`src/rtl/ifu_fetch.sv`:
```
// Instruction fetch unit: fetch PC register, combinational-read instruction memory port and
// a DEPTH-entry fetch buffer. Optional PC range check enabled by macro IFU_PC_RANGE_CHECK_EN.
module ifu_fetch #(
   parameter logic [31:0] RESET_PC = 32'h0000_3000,
   parameter int          DEPTH    = 2
) (
   input  logic        clk,
   input  logic        reset,
   output logic [31:0] imem_addr,
   input  logic [31:0] imem_instr,
   input  logic        redirect_valid,
   input  logic [31:0] redirect_pc,
   output logic        out_valid,
   input  logic        out_ready,
   output logic [31:0] out_instr,
   output logic [31:0] out_pc,
   output logic        out_fault
);

   localparam int PTR_W = (DEPTH > 1) ? $clog2(DEPTH) : 1;
   localparam int CNT_W = $clog2(DEPTH + 1);
   localparam logic [PTR_W-1:0] PTR_ONE  = PTR_W'(1);
   localparam logic [PTR_W-1:0] PTR_ZERO = PTR_W'(0);
   localparam logic [CNT_W-1:0] CNT_ONE  = CNT_W'(1);
   localparam logic [CNT_W-1:0] CNT_ZERO = CNT_W'(0);
   localparam logic [CNT_W-1:0] DEPTH_C  = CNT_W'(DEPTH);

   logic [31:0]      pc_q, pc_d;
   logic [PTR_W-1:0] rd_ptr_q, rd_ptr_d;
   logic [PTR_W-1:0] wr_ptr_q, wr_ptr_d;
   logic [CNT_W-1:0] count_q, count_d;
   logic [31:0]      instr_mem_q [DEPTH];
   logic [31:0]      pc_mem_q    [DEPTH];
   logic             push_s;
   logic             pop_s;
   logic             redirect_unused_s;

`ifdef IFU_PC_RANGE_CHECK_EN
   logic             fault_mem_q [DEPTH];

   function automatic logic pc_out_of_range(input logic [31:0] pc);
      return (pc < 32'h0000_3000) || (pc > 32'h0000_6FFC);
   endfunction
`endif

   // Targets are word aligned; the low redirect bits are intentionally dropped.
   assign redirect_unused_s = ^redirect_pc[1:0];

   assign imem_addr = pc_q;
   assign out_valid = (count_q != CNT_ZERO);
   assign out_instr = instr_mem_q[rd_ptr_q];
   assign out_pc    = pc_mem_q[rd_ptr_q];

`ifdef IFU_PC_RANGE_CHECK_EN
   assign out_fault = fault_mem_q[rd_ptr_q];
`else
   assign out_fault = 1'b0;
`endif

   // Handshake decode: a pop frees a slot for the same-cycle push; redirect blocks the push.
   always_comb begin
      pop_s  = out_valid && out_ready;
      push_s = 1'b0;
      if (!redirect_valid && ((count_q < DEPTH_C) || pop_s)) begin
         push_s = 1'b1;
      end else begin
         push_s = 1'b0;
      end
   end

   // Next-state for PC, pointers and occupancy.
   always_comb begin
      pc_d     = pc_q;
      rd_ptr_d = rd_ptr_q;
      wr_ptr_d = wr_ptr_q;
      count_d  = count_q;
      if (redirect_valid) begin
         pc_d     = {redirect_pc[31:2], 2'b00};
         rd_ptr_d = PTR_ZERO;
         wr_ptr_d = PTR_ZERO;
         count_d  = CNT_ZERO;
      end else begin
         if (push_s) begin
            pc_d     = pc_q + 32'd4;
            wr_ptr_d = wr_ptr_q + PTR_ONE;
         end else begin
            pc_d     = pc_q;
            wr_ptr_d = wr_ptr_q;
         end
         if (pop_s) begin
            rd_ptr_d = rd_ptr_q + PTR_ONE;
         end else begin
            rd_ptr_d = rd_ptr_q;
         end
         case ({push_s, pop_s})
            2'b10:   count_d = count_q + CNT_ONE;
            2'b01:   count_d = count_q - CNT_ONE;
            default: count_d = count_q;
         endcase
      end
   end

   // Control state registers with synchronous active-low reset.
   always_ff @(posedge clk) begin
      if (!reset) begin
         pc_q     <= RESET_PC;
         rd_ptr_q <= PTR_ZERO;
         wr_ptr_q <= PTR_ZERO;
         count_q  <= CNT_ZERO;
      end else begin
         pc_q     <= pc_d;
         rd_ptr_q <= rd_ptr_d;
         wr_ptr_q <= wr_ptr_d;
         count_q  <= count_d;
      end
   end

   // Buffer storage; cleared on reset so the head reads as zero until the first push.
   always_ff @(posedge clk) begin
      if (!reset) begin
         for (int i = 0; i < DEPTH; i++) begin
            instr_mem_q[i] <= 32'd0;
            pc_mem_q[i]    <= 32'd0;
         end
      end else if (push_s) begin
         instr_mem_q[wr_ptr_q] <= imem_instr;
         pc_mem_q[wr_ptr_q]    <= pc_q;
      end else begin
         instr_mem_q[wr_ptr_q] <= instr_mem_q[wr_ptr_q];
         pc_mem_q[wr_ptr_q]    <= pc_mem_q[wr_ptr_q];
      end
   end

`ifdef IFU_PC_RANGE_CHECK_EN
   // Fault bit storage, tagged at push time from the fetch PC.
   always_ff @(posedge clk) begin
      if (!reset) begin
         for (int i = 0; i < DEPTH; i++) begin
            fault_mem_q[i] <= 1'b0;
         end
      end else if (push_s) begin
         fault_mem_q[wr_ptr_q] <= pc_out_of_range(pc_q);
      end else begin
         fault_mem_q[wr_ptr_q] <= fault_mem_q[wr_ptr_q];
      end
   end
`endif

endmodule
```
`config.mk`:
```
export PLATFORM = asap7
export DESIGN_NAME = ifu_fetch
export DESIGN_NICKNAME = d
export VERILOG_FILES = /design/src/rtl/ifu_fetch.sv
export SDC_FILE = /design/constraint.sdc
export NUM_CORES = 1
export LEC_CHECK = 0
export BUFFER_PORTS_ARGS = -buffer_cell BUFx3_ASAP7_75t_R
export CAP_MARGIN = 40
export CORE_MARGIN = 0.5
export CORE_UTILIZATION = 51
export CORNER = WC
export CTS_CLUSTER_DIAMETER = 8
export CTS_CLUSTER_SIZE = 28
export DETAILED_ROUTE_END_ITERATION = 10
export GPL_ROUTABILITY_DRIVEN = 0
export PLACE_DENSITY = 0.79
export SYNTH_ARGS = -nofsm -noshare
export SYNTH_HDL_FRONTEND = slang
export SYNTH_SLANG_ARGS = --single-unit
export TNS_END_PERCENT = 50
```
`constraint.sdc`:
```
# times in ps, capacitances in fF
create_clock -name clk -period 430 [get_ports clk]
set_input_delay 21.5 -clock clk [delete_from_list [all_inputs] [get_ports clk]]
set_output_delay 21.5 -clock clk [all_outputs]
set_load 1 [all_outputs]
```
* Word-level counts from Yosys, hierarchy flattened
Memories as Yosys holds them, arrays and structs flattened. A register that Yosys moved wholly into a read port is not among the register bits. Cells that the tools add are included. W data, S select, Z words.
Cells by class: add/sub/neg operators 5, magnitude comparators 1, equality and inequality tests 3, muxes and demuxes 23, bitwise logic cells 3, reduce and logical (&&, ||, !) cells 11
Operator list (number):
- $mux W32 | 6
- $reduce_or A32 Y1 | 2
- $add A32 B3 Y32 const B | 1
- $mux W1 | 16
- $reduce_bool A2 Y1 | 3
- $pmux W2 S2 | 1
- $add A1 B1 Y1 const B | 2
- $add A2 B1 Y2 const B | 1
- $eq A2 B1 Y1 const B | 1
- $eq A2 B2 Y1 const B | 1
- $logic_and A1 B1 Y1 | 2
- $lt A2 B2 Y1 const B | 1
- $or A1 B1 Y1 | 2
- $reduce_and A2 Y1 | 1
- $reduce_or A2 Y1 | 1
- $sub A2 B1 Y2 const B | 1
- $logic_not A1 Y1 | 1
- $logic_or A1 B1 Y1 | 1
- $ne A0 B0 Y1 | 1
- $not A1 Y1 | 1
Word-level totals: flip-flop bits (word level) 36, RAM bits 128, bits of input ports 68, output and inout port bits 98, logic and storage cells 53, memories 2
Memories:
- instr_mem_q | words 2, width 32, read ports 1, clocked after memory_dff 1, write ports 2, RTL line 32 | logic [31:0] instr_mem_q [DEPTH];
- pc_mem_q | words 2, width 32, read ports 1, clocked after memory_dff 1, write ports 2, RTL line 33 | logic [31:0] pc_mem_q [DEPTH];

* Longest topological paths before layout
Gate-level depths: netlist (run 1).
depth in word-level cells 12, mapped depth 8, depth with buffers taken out 4

* Worst setup path after synthesis (run 1)
Ideal clock, no wire load.
path type register -> register, start reg pc_q[6], in the netlist imem_addr[6], end reg pc_q[15], in the netlist imem_addr[15], setup time 8.2 ps, data arrival time 442.6 ps, data required time 421.8 ps, path slack -20.8 ps, stages on the path, launching flop included 9, clock period less this slack 450.8 ps, cells stage by stage DFFHQNx1 BUFx6f OR5x1 BUFx6f OR5x1 BUFx6f OA21x2 AO32x1 BUFx3
On the way: cells in the longest elaborated chain, start to end 3
Ends and longest elaborated chain:
- start, declared | RTL line 28 | logic [31:0] pc_q, pc_d;
- start signal, assigned | RTL line 111 | pc_q <= pc_d;
- $add A32 B3 Y32 | RTL line 84 | pc_d = pc_q + 32'd4;
- $mux W32 | RTL line 83 | if (push_s) begin
- $mux W32 | RTL line 77 | if (redirect_valid) begin
Every way passes these cells. The select of a mux whose other input is x is not followed. A chain may end at the register's enable or synchronous reset.

==> out/qor.yml, run 1 <==
power_and_ir_drop:
  swShare_pct: 23.45
  pwr-share-clk_pct: 38.9
  fin_total_pwr_uw: 858.7
  pwr-share-comb_pct: 17.2
  leakage_uw: 2.093
  peakVddDrop_uv: 3080
  internal_power_uw: 655.3
  p_seq_share_pct: 43.8
  p_per_area_nw_per_um2: 5721
  p_sw_uw: 201.3
global_route:
  grt_pass1_vias: 8870
  grt_first_pass_wirelength_um: 4107
  grt_max_degree: 67
  grt_usage_pct: 12.11
  grt_overflow: 0
floorplanning:
  io_pins: 166
  core_sq_um: 222.1
  dieHeight_um: 16.03
  rows: 55
  dieArea_sq_um: 256.9
  die_width_um: 16.03
  initial_utilization_pct: 51.86
finish:
  regArea_sq_um: 46.41
  antennaDiodeCount: 0
  final_cell_mix: "BUFx2, BUFx3, DFFHQNx1"
  finalNetCount: 1334
  area_growth_syn_to_layout_pct: 30.29
  final.fill_count: 1107
  final_common_cell: "BUFx2"
  multi_input_area_sq_um: 53.48
  drive_gt1_share_pct: 46.71
drt:
  drt_iter0_markers: 235
  first_pass_iters: 4
  routed-via-count: 9709
  drt-vias-per-instance: 6.995
  wl_per_cell_um: 1.916
  drcViolationCount: 0
  ant_nets: 0
  wirelength_um: 2659
synth:
  syn_inst: 946
  synth_seq_cells: 159
  seq_area_frac_synth_pct: 40.25
  synth_compound_area_share_pct: 24.95
  synth_xor_area_share_pct: 0.9746
  postSynthAreaPerCell_sq_um: 0.1218
  synthAdderAreaFrac_pct: 0
  synth_comb_area_leader: "compound AO/OA/AOI/OAI gates"
  yosysWarnings: 1
  syn-cell-area_sq_um: 115.2
  yosys.area_share.simple_pct: 20.12
  synthDistinctLibCells: 33
timing:
  finalCriticalPeriod_ps: 433.4
  final-hold-violation-count: 0
  relSlewSlack_pct: 43.74
  min_period_over_period_pct: 100.8
  clock_skew_ps: 8.582
  fmax_mhz: 2307
  setup_ws_ps: -3.418
  finalSetupViolations: 20
  max_slew.worst_pin.slew_ps: 180.0
  rsz0062_at_grt: "true"
  slew_violations: 0
setup_path:
  crit_path_end_kind: "output pin"
  crit_arrival_ps: 412
  critPathRequiredTime_ps: 409
  cpPeakStageDelay_ps: 116
  critPathMaxFanout: 18
  crit_path_top_delay_cell: "DFFHQNx3"
  path_cells: "BUFx12f -> BUFx16f -> NAND2x2 -> OA21x2 -> BUFx3"
  critPathLaunchType: "register"
  crit_type: "reg -> out"
place:
  port_buffers: 158
  hpwlAfterDp_um: 1637
  pre_cts_slack_ps: 17.26
clocking:
  clk_latency_ps: 124
  path_clk_slew_ps: 24
  cts.sinks: 159
  ctsHtreeMaxLevel: 4
  clockRootBuffer: "BUFx4"
  cts_buffer_depth: 2
  cts_made_buffers: 17
  cts_tree: "built"
status:
  status: "complete, but fails checks"
  violations: "negative setup slack"
worst_hold_path:
  hold_class: "in -> reg"
flow_run:
  drv_cap: 0
==> cell families after synthesis <==
family / count (synthesis)
other cells: 1
compound gates: 262
xor+xnor: 7
flops: 159
buf+inv: 263
simple gates: 254
==> worst paths after layout <==
path | startpoint | endpoint | slack (ps) | cells after the start
worst max-delay path | register | out_pc[25] | -3 | 5
worst min-delay path | redirect_pc[23] | imem_addr[23] | 5 | 5
worst max register to register | count_q[1] | instr_mem_q[1][1] | 10 | 6
worst min register to register | pc_mem_q[0][24] | pc_mem_q[0][24] | 80 | 1
==> flip-flops by register name, indices dropped and copies added (netlist names), named ones only <==
signal / cells
instr_mem_q: 64
count_q: 2
pc_mem_q: 60
wr_ptr_q: 1
rd_ptr_q: 1
imem_addr: 30
==> power by group through the flow <==
stage | sequential [uW] | combinational (uW) | clock (uW)
after floorplan | 386 | 86.2 | 0
after global placement | 387 | 120 | 0
after detailed placement | 387 | 120 | 0
after CTS | 376 | 144 | 337
after global routing | 377 | 154 | 347
final | 376 | 148 | 334
==> synth_stat cells <==
library cell | count | area, sq um
AND2x2 | 15 | 1.312
OR3x1 | 12 | 1.050
OAI22x1 | 30 | 4.374
AND3x1 | 79 | 6.911
BUFx2 | 126 | 9.185
DFFHQNx1 | 159 | 46.36
AO32x1 | 52 | 6.065
INVx1 | 130 | 5.686
OA211x2 | 8 | 0.9331
TIELOx1 | 1 | 0.04374
OR4x1 | 24 | 2.449
NOR2x1 | 24 | 2.100
BUFx6f | 4 | 0.5832
AOI21x1 | 4 | 0.4666
XNOR2x2 | 7 | 1.123
NAND2x1 | 70 | 6.124
OR2x2 | 14 | 1.225
AO21x1 | 72 | 6.299
OAI21x1 | 10 | 1.166
AO22x1 | 1 | 0.1312
AO211x2 | 2 | 0.4666
NAND3x1 | 1 | 0.1604
OA31x2 | 1 | 0.2187
OA21x2 | 77 | 7.859
OR4x2 | 1 | 0.1166
AND4x1 | 5 | 0.5103
AO221x1 | 4 | 0.5832
OR5x1 | 4 | 0.4666
BUFx3 | 2 | 0.1750
BUFx5 | 1 | 0.1166
NOR3x1 | 4 | 0.6415
AND5x1 | 1 | 0.1166
AOI211x1 | 1 | 0.1750
==> critical path: cells and delay by family, from the launching register on <==
kind                   cells  cell delay, ps
AO/OA/AOI/OAI              1              35
buffers and inverters      3             106
flip-flops                 1             116
AND/OR/NAND/NOR            1              20
==> stage by stage <==
| step | std cells | instance area [sq um] | hold WS [ps] | TNS, ps | util [%] |
|---|---|---|---|---|---|
| 2_1_floorplan | 950 | 115.4 | 32.59 | -40.68 | - |
| 3_3_place_gp | 1142 | 127.1 | 58.95 | 0 | 57.23 |
| 3_5_place_dp | 1142 | 127.1 | 59.47 | 0 | 57.23 |
| 4_1_cts | 1382 | 148.2 | 0.8998 | -161.0 | 66.71 |
| 5_1_grt | 1388 | 150.1 | 0.4185 | -465.1 | 67.57 |
| 6_report | 1388 | 150.1 | 5.271 | -30.34 | 67.57 |
==> metal layers <==
layer	global-route usage (%)	wire, um	share of wire [%]	vias up
M7	0	0	0	-
M6	0	0	0	0
M5	2.713	61	2.3	2
M4	2.937	324	12	110
M3	26.10	1381	52	723
M2	26.80	890	33	5067
M1	-	-	-	3807
==> timing repair <==
action	in CTS	in global routing
pin swaps	0	0
cloned	0	3
resized for setup	2	21
setup endpoints to repair	55	59
endpoints found under the hold margin	113	2
setup buffers	2	1
hold buffers	207	2
==> layout make-up <==
type                            instances  area share (%)
Clock inverter                          5          0.2623
Sequential cell                       159           30.92
Multi-Input combinational cell        523           35.63
Inverter                              130           3.789
Tap cell                              110           2.137
Timing Repair Buffer                  430           23.54
Tie cell                                5          0.1457
Clock buffer                           26           3.575
Note: power is estimated with default switching activity, not from simulation.
==> run 2, diff against run 1 <==
--- a/config.mk
+++ b/config.mk
@@ -7,7 +7,6 @@
 export LEC_CHECK = 0
 export BUFFER_PORTS_ARGS = -buffer_cell BUFx3_ASAP7_75t_R
 export CAP_MARGIN = 40
-export CORE_MARGIN = 0.5
 export CORE_UTILIZATION = 51
 export CORNER = WC
 export CTS_CLUSTER_DIAMETER = 8
==> run 2 against run 1 <==
  * The run still ends with negative setup slack unresolved
  * Die area increased by 13%
  * Global-route usage down 0.31 points
  * Utilization increased by 1.2 points
  * Non-clock buffer count up 6
  * Design area up 1.8%
  * Setup slack better by 0.29 ps
  * Critical path depth is the same
  * Cell count up 0.50%
  * Largest cell class unchanged
  * Largest power group is now clock
==> out/qor.yml, run 2 (synthesized netlist as in run 1, its figures left out) <==
drt:
  drcViolationCount: 0  # unchanged
  drt-vias-per-instance: 7.029  # +0.48%
  wl_per_cell_um: 2.029  # +5.9%
  wirelength_um: 2831  # +6.5%
  drt_iter0_markers: 204  # -13%
  first_pass_iters: 4  # unchanged
  ant_nets: 0  # unchanged
  routed-via-count: 9805  # +0.99%
clocking:
  path_clk_slew_ps: 25  # about the same
  clockRootBuffer: "BUFx4"
  clk_latency_ps: 126  # +3 ps
  cts_made_buffers: 17  # unchanged
  cts.sinks: 159  # unchanged
  cts_tree: "built"
  cts_buffer_depth: 2  # unchanged
  ctsHtreeMaxLevel: 4  # unchanged
power_and_ir_drop:
  peakVddDrop_uv: 2704  # -12%
  p_per_area_nw_per_um2: 6236  # +9.0%
  leakage_uw: 2.160  # +3.2%
  fin_total_pwr_uw: 953.2  # +11%
timing:
  finalSetupViolations: 13  # -35%
  final-hold-violation-count: 0  # unchanged
  max_slew.worst_pin.slew_ps: 184.4  # +4.407 ps
  fmax_mhz: 2309  # about the same
  clock_skew_ps: 9.842  # +1.260 ps
  min_period_over_period_pct: 100.7  # about the same
  slew_violations: 0  # unchanged
  hold_slack_ps: 4.322  # -0.9495 ps
  setup_ws_ps: -3.133  # +0.2850 ps
  rsz0062_at_grt: "true"
  finalCriticalPeriod_ps: 433.1  # -0.2850 ps
  relSlewSlack_pct: 42.36  # -1.4 points
finish:
  utilization_pct: 68.82  # +1.2 points
  final_cell_mix: "BUFx2, BUFx3, DFFHQNx1"
  drive_gt1_share_pct: 47.00  # +0.29 points
  final_common_cell: "BUFx2"
  regMostFlops: "instr_mem_q"
  finalNetCount: 1340  # +0.45%
  antennaDiodeCount: 0  # unchanged
  area_growth_syn_to_layout_pct: 32.69
  largest_reg_flops: 64  # unchanged
floorplanning:
  initial_utilization_pct: 51.86  # unchanged
  core_sq_um: 222.1  # unchanged
  dieHeight_um: 17.03  # +6.2%
  rows: 55  # unchanged
  die_width_um: 17.03  # +6.2%
  io_pins: 166  # unchanged
  dieArea_sq_um: 290.0  # +13%
status:
  violations: "negative setup slack"
  status: "complete, but fails checks"
setup_path:
  critPathMaxFanout: 11  # -7
  crit_path_end_kind: "output pin"
  crit_arrival_ps: 412  # about the same
  cpPeakStageDelay_ps: 113  # -3 ps
  critPathRequiredTime_ps: 409  # about the same
  crit_type: "reg -> out"
  critPathLaunchType: "register"
  crit_path_top_delay_cell: "DFFHQNx3"
  path_cells: "BUFx12f -> BUFx24 -> NAND2x1 -> OA21x2 -> BUFx3"
place:
  hpwlAfterDp_um: 1720  # +5.1%
  port_buffers: 158  # unchanged
global_route:
  grt_pass1_vias: 9069  # +2.2%
  grt_first_pass_wirelength_um: 4392  # +6.9%
  grt_usage_pct: 11.80  # -0.31 points
  grt_max_degree: 73  # +9.0%
  grt_overflow: 0  # unchanged
flow_run:
  drv_cap: 0  # unchanged
worst_hold_path:
  hold_class: "in -> reg"
==> run 2: per-layer routing <==
layer  vias up  wire length [um]  global-route usage (%)
M6           0                 2                       0
M3         705              1433                   25.10
M7           -                 0                       0
M1        3820                 -                       -
M2        5169               948                   26.07
M5           2                86                   2.611
M4         109               360                   3.520
==> run 2: repair_timing <==
action / 4_1_cts / 5_1_grt
gates resized for setup: 18 / 5
hold endpoints to repair: 99 / 6
setup endpoints to repair: 63 / 95
gates cloned: 4 / 0
pin swaps: 0 / 12
hold buffers: 207 / 6
setup buffers: 1 / 10
==> run 2: per-stage QoR <==
stage                     TNS (ps)  area, sq um  setup slack [ps]  instances
after global placement           0        126.6             9.114       1135
after global routing        -770.9        152.9            -19.40       1395
after CTS                   -34.08        151.4            -3.481       1379
after detailed placement         0        126.6             6.982       1135
after floorplan             -40.68        115.4            -16.94        950
final                       -15.73        152.9            -3.133       1395
==> run 2: critical path: cells and delay by family (launching register included) <==
family,cells,cell delay [ps]
buf+inv,3,110
simple gates,1,21
flops,1,113
compound gates,1,35
==> run 2: area by class of cell <==
cell class,count,area (sq um)
repair buffers,436,36.35
well taps,110,3.208
flip-flops and latches,159,46.41
clock buffers,29,7.290
tie cells,5,0.2187
fillers,1061,69.27
multi-input cells,523,53.39
clock inverters,3,0.3062
inverters,130,5.686
==> run 2: final timing paths <==
check / startpoint / end / slack, ps / cells past startpoint
worst min register to register: pc_mem_q[0][24] / pc_mem_q[0][24] / 80 / 1
worst max register to register: imem_addr[5] / imem_addr[14] / 9 / 4
worst min-delay path: redirect_pc[23] / imem_addr[23] / 4 / 5
worst max-delay path: register / out_instr[17] / -3 / 5
==> run 2: power by group <==
| group | internal (uW) | switching, uW | total (uW) |
|---|---|---|---|
| clock network | 289 | 138 | 427 |
| logic | 84.3 | 64.0 | 150 |
| registers | 365 | 11.0 | 376 |
==> run 3, diff against run 2 <==
--- a/config.mk
+++ b/config.mk
@@ -6,7 +6,6 @@
 export NUM_CORES = 1
 export LEC_CHECK = 0
 export BUFFER_PORTS_ARGS = -buffer_cell BUFx3_ASAP7_75t_R
-export CAP_MARGIN = 40
 export CORE_UTILIZATION = 51
 export CORNER = WC
 export CTS_CLUSTER_DIAMETER = 8
@@ -14,6 +13,7 @@
 export DETAILED_ROUTE_END_ITERATION = 10
 export GPL_ROUTABILITY_DRIVEN = 0
 export PLACE_DENSITY = 0.79
+export RECOVER_POWER = 25
 export SYNTH_ARGS = -nofsm -noshare
 export SYNTH_HDL_FRONTEND = slang
 export SYNTH_SLANG_ARGS = --single-unit
==> run 3 against run 2 <==
  * The flow still finishes with violations (negative setup slack)
  * Clock power hardly changed
  * Utilization shrank 0.25 points
  * Sequential power hardly changed
  * Sequential share of layout area grew 0.11 points
  * Global-route usage unchanged
  * Critical endpoint is now out_instr[10]
  * Critical path type unchanged
  * Combinational power about the same
  * Power decreased by 0.16%
==> out/qor.yml, run 3 (synthesized netlist as in run 1, its figures left out) <==
place:
  port_buffers: 158  # unchanged
  place_area_sq_um: 126.6  # unchanged
  hpwlAfterDp_um: 1720  # unchanged
timing:
  setup_ws_ps: -3.043  # +0.09009 ps
  max_slew.worst_pin.slew_ps: 182.2  # -2.243 ps
  relSlewSlack_pct: 43.06  # +0.70 points
  finalCriticalPeriod_ps: 433.0  # -0.09009 ps
  final-hold-violation-count: 0  # unchanged
  setup_tns_ps: -24.53  # -8.797 ps
  rsz0062_at_grt: "true"
  fmax_mhz: 2309  # about the same
  clock_skew_ps: 9.788  # -0.05406 ps
  slew_violations: 0  # unchanged
  min_period_over_period_pct: 100.7  # about the same
  finalSetupViolations: 17  # +4
setup_path:
  critPathMaxFanout: 11  # unchanged
  crit_arrival_ps: 412  # about the same
  critPathLaunchType: "register"
  reg2reg_depth: 6  # +2
  crit_path_top_delay_cell: "DFFHQNx3"
  cpPeakStageDelay_ps: 113  # about the same
  crit_path_end_kind: "output pin"
  path_cells: "BUFx12f -> BUFx24 -> NAND2x1 -> OA21x2 -> BUFx3"
  r2r_slack_ps: -0.3  # -9 ps
  reg2reg_to: "imem_addr[11]"
  crit_type: "reg -> out"
  r2r_start: "imem_addr[5]"
  path_delay_family: "flip-flops"
  critPathRequiredTime_ps: 409  # about the same
  critPathBufInv: 3  # unchanged
clocking:
  cts.sinks: 159  # unchanged
  ctsHtreeMaxLevel: 4  # unchanged
  clockRootBuffer: "BUFx4"
  cts_tree: "built"
  cts_made_buffers: 17  # unchanged
  cts_buffer_depth: 2  # unchanged
  path_clk_slew_ps: 25  # about the same
  clk_latency_ps: 126  # about the same
finish:
  drive_gt1_share_pct: 47.00  # unchanged
  final_common_cell: "BUFx2"
  largest_reg_flops: 64  # unchanged
  final_cell_area_sq_um: 152.3  # -0.36%
  final_cell_mix: "BUFx2, DFFHQNx1, BUFx3"
  regMostFlops: "instr_mem_q"
  area_growth_syn_to_layout_pct: 32.21
  antennaDiodeCount: 0  # unchanged
  finalNetCount: 1340  # unchanged
floorplanning:
  initial_utilization_pct: 51.86  # unchanged
  rows: 55  # unchanged
  die_width_um: 17.03  # unchanged
  dieArea_sq_um: 290.0  # unchanged
  core_sq_um: 222.1  # unchanged
  io_pins: 166  # unchanged
  dieHeight_um: 17.03  # unchanged
drt:
  ant_nets: 0  # unchanged
  wirelength_um: 2823  # -0.28%
  drt_iter0_markers: 246  # +21%
  wl_per_cell_um: 2.024  # -0.28%
  first_pass_iters: 4  # unchanged
  drt-vias-per-instance: 7.012  # -0.23%
  routed-via-count: 9782  # -0.23%
  drcViolationCount: 0  # unchanged
global_route:
  grt_max_degree: 73  # unchanged
  grt_usage_pct: 11.80  # unchanged
  grt_pass1_vias: 9069  # unchanged
  grt_overflow: 0  # unchanged
  grt_first_pass_wirelength_um: 4392  # unchanged
worst_hold_path:
  hp-start: "redirect_pc[23]"
  holdPathStages: 5  # unchanged
  hold_end: "imem_addr[23]"
  hold_class: "in -> reg"
status:
  violations: "negative setup slack"
  status: "complete, but fails checks"
power_and_ir_drop:
  leakage_uw: 2.133  # -1.3%
  peakVddDrop_uv: 2705  # about the same
  p_per_area_nw_per_um2: 6249  # +0.20%
flow_run:
  drv_cap: 0  # unchanged
==> run 3: worst max-delay path by stage <==
stage,start,to,slack (ps),depth (start not counted)
after floorplan,imem_addr[2],imem_addr[15],-17,8
after global placement,imem_addr[12],imem_addr[14],9,4
after detailed placement,imem_addr[11],imem_addr[14],7,4
after CTS,register,out_instr[10],-3,5
after global routing,register,out_instr[15],-19,5
final,register,out_instr[10],-3,5
==> run 3: cell type report <==
cell class | instances | area (sq um)
Tie cell | 5 | 0.2187
Clock buffer | 29 | 7.290
Multi-Input combinational cell | 523 | 53.39
Clock inverter | 3 | 0.3062
Sequential cell | 159 | 46.41
Tap cell | 110 | 3.208
Timing Repair Buffer | 436 | 35.79
Fill cell | 1082 | 69.82
Inverter | 130 | 5.686
==> run 3: layer usage <==
metal	wire length (um)	part of all wire (%)	vias up	global-route usage, %
M7	0	0	-	0
M6	0	0	0	0
M5	86	3.0	0	2.611
M4	357	13	113	3.520
M3	1437	51	712	25.10
M2	941	33	5137	26.07
M1	-	-	3820	-
==> run 3: worst reg2reg max path, stage delays in order (launching register included) <==
cell and delay, ps:
DFFHQNx1 88, OR5x1 85, BUFx4 49, BUFx6f 30, OR5x1 73, OA211x2 59, OA21x2 38
==> run 3: timing repair <==
item,in CTS,in global routing
cloned,4,0
endpoints found under the hold margin,99,6
gates resized for setup,18,5
pin swaps,0,12
setup buffers,1,10
hold buffers,207,6
setup endpoints to repair,63,95
==> run 3: power breakdown <==
part | switching, uW | total (uW) | internal, uW | leakage [uW]
clock | 138 | 428 | 289 | 0.161
combinational | 63.7 | 148 | 82.8 | 1.55
sequential | 11.0 | 376 | 365 | 0.422
total | 213 | 952 | 736 | 2.13
==> run 3: stage by stage <==
stage	setup slack (ps)	utilization (%)	power, uW	hold slack (ps)	cells
6_report	-3.043	68.57	951.7	4.329	1395
5_1_grt	-19.40	68.57	971.9	0.1909	1395
4_1_cts	-3.481	68.16	951.8	0.07834	1379
3_5_place_dp	6.982	56.99	508.2	59.26	1135
3_3_place_gp	9.114	56.99	507.2	58.90	1135
2_1_floorplan	-16.94	-	471.7	32.59	950
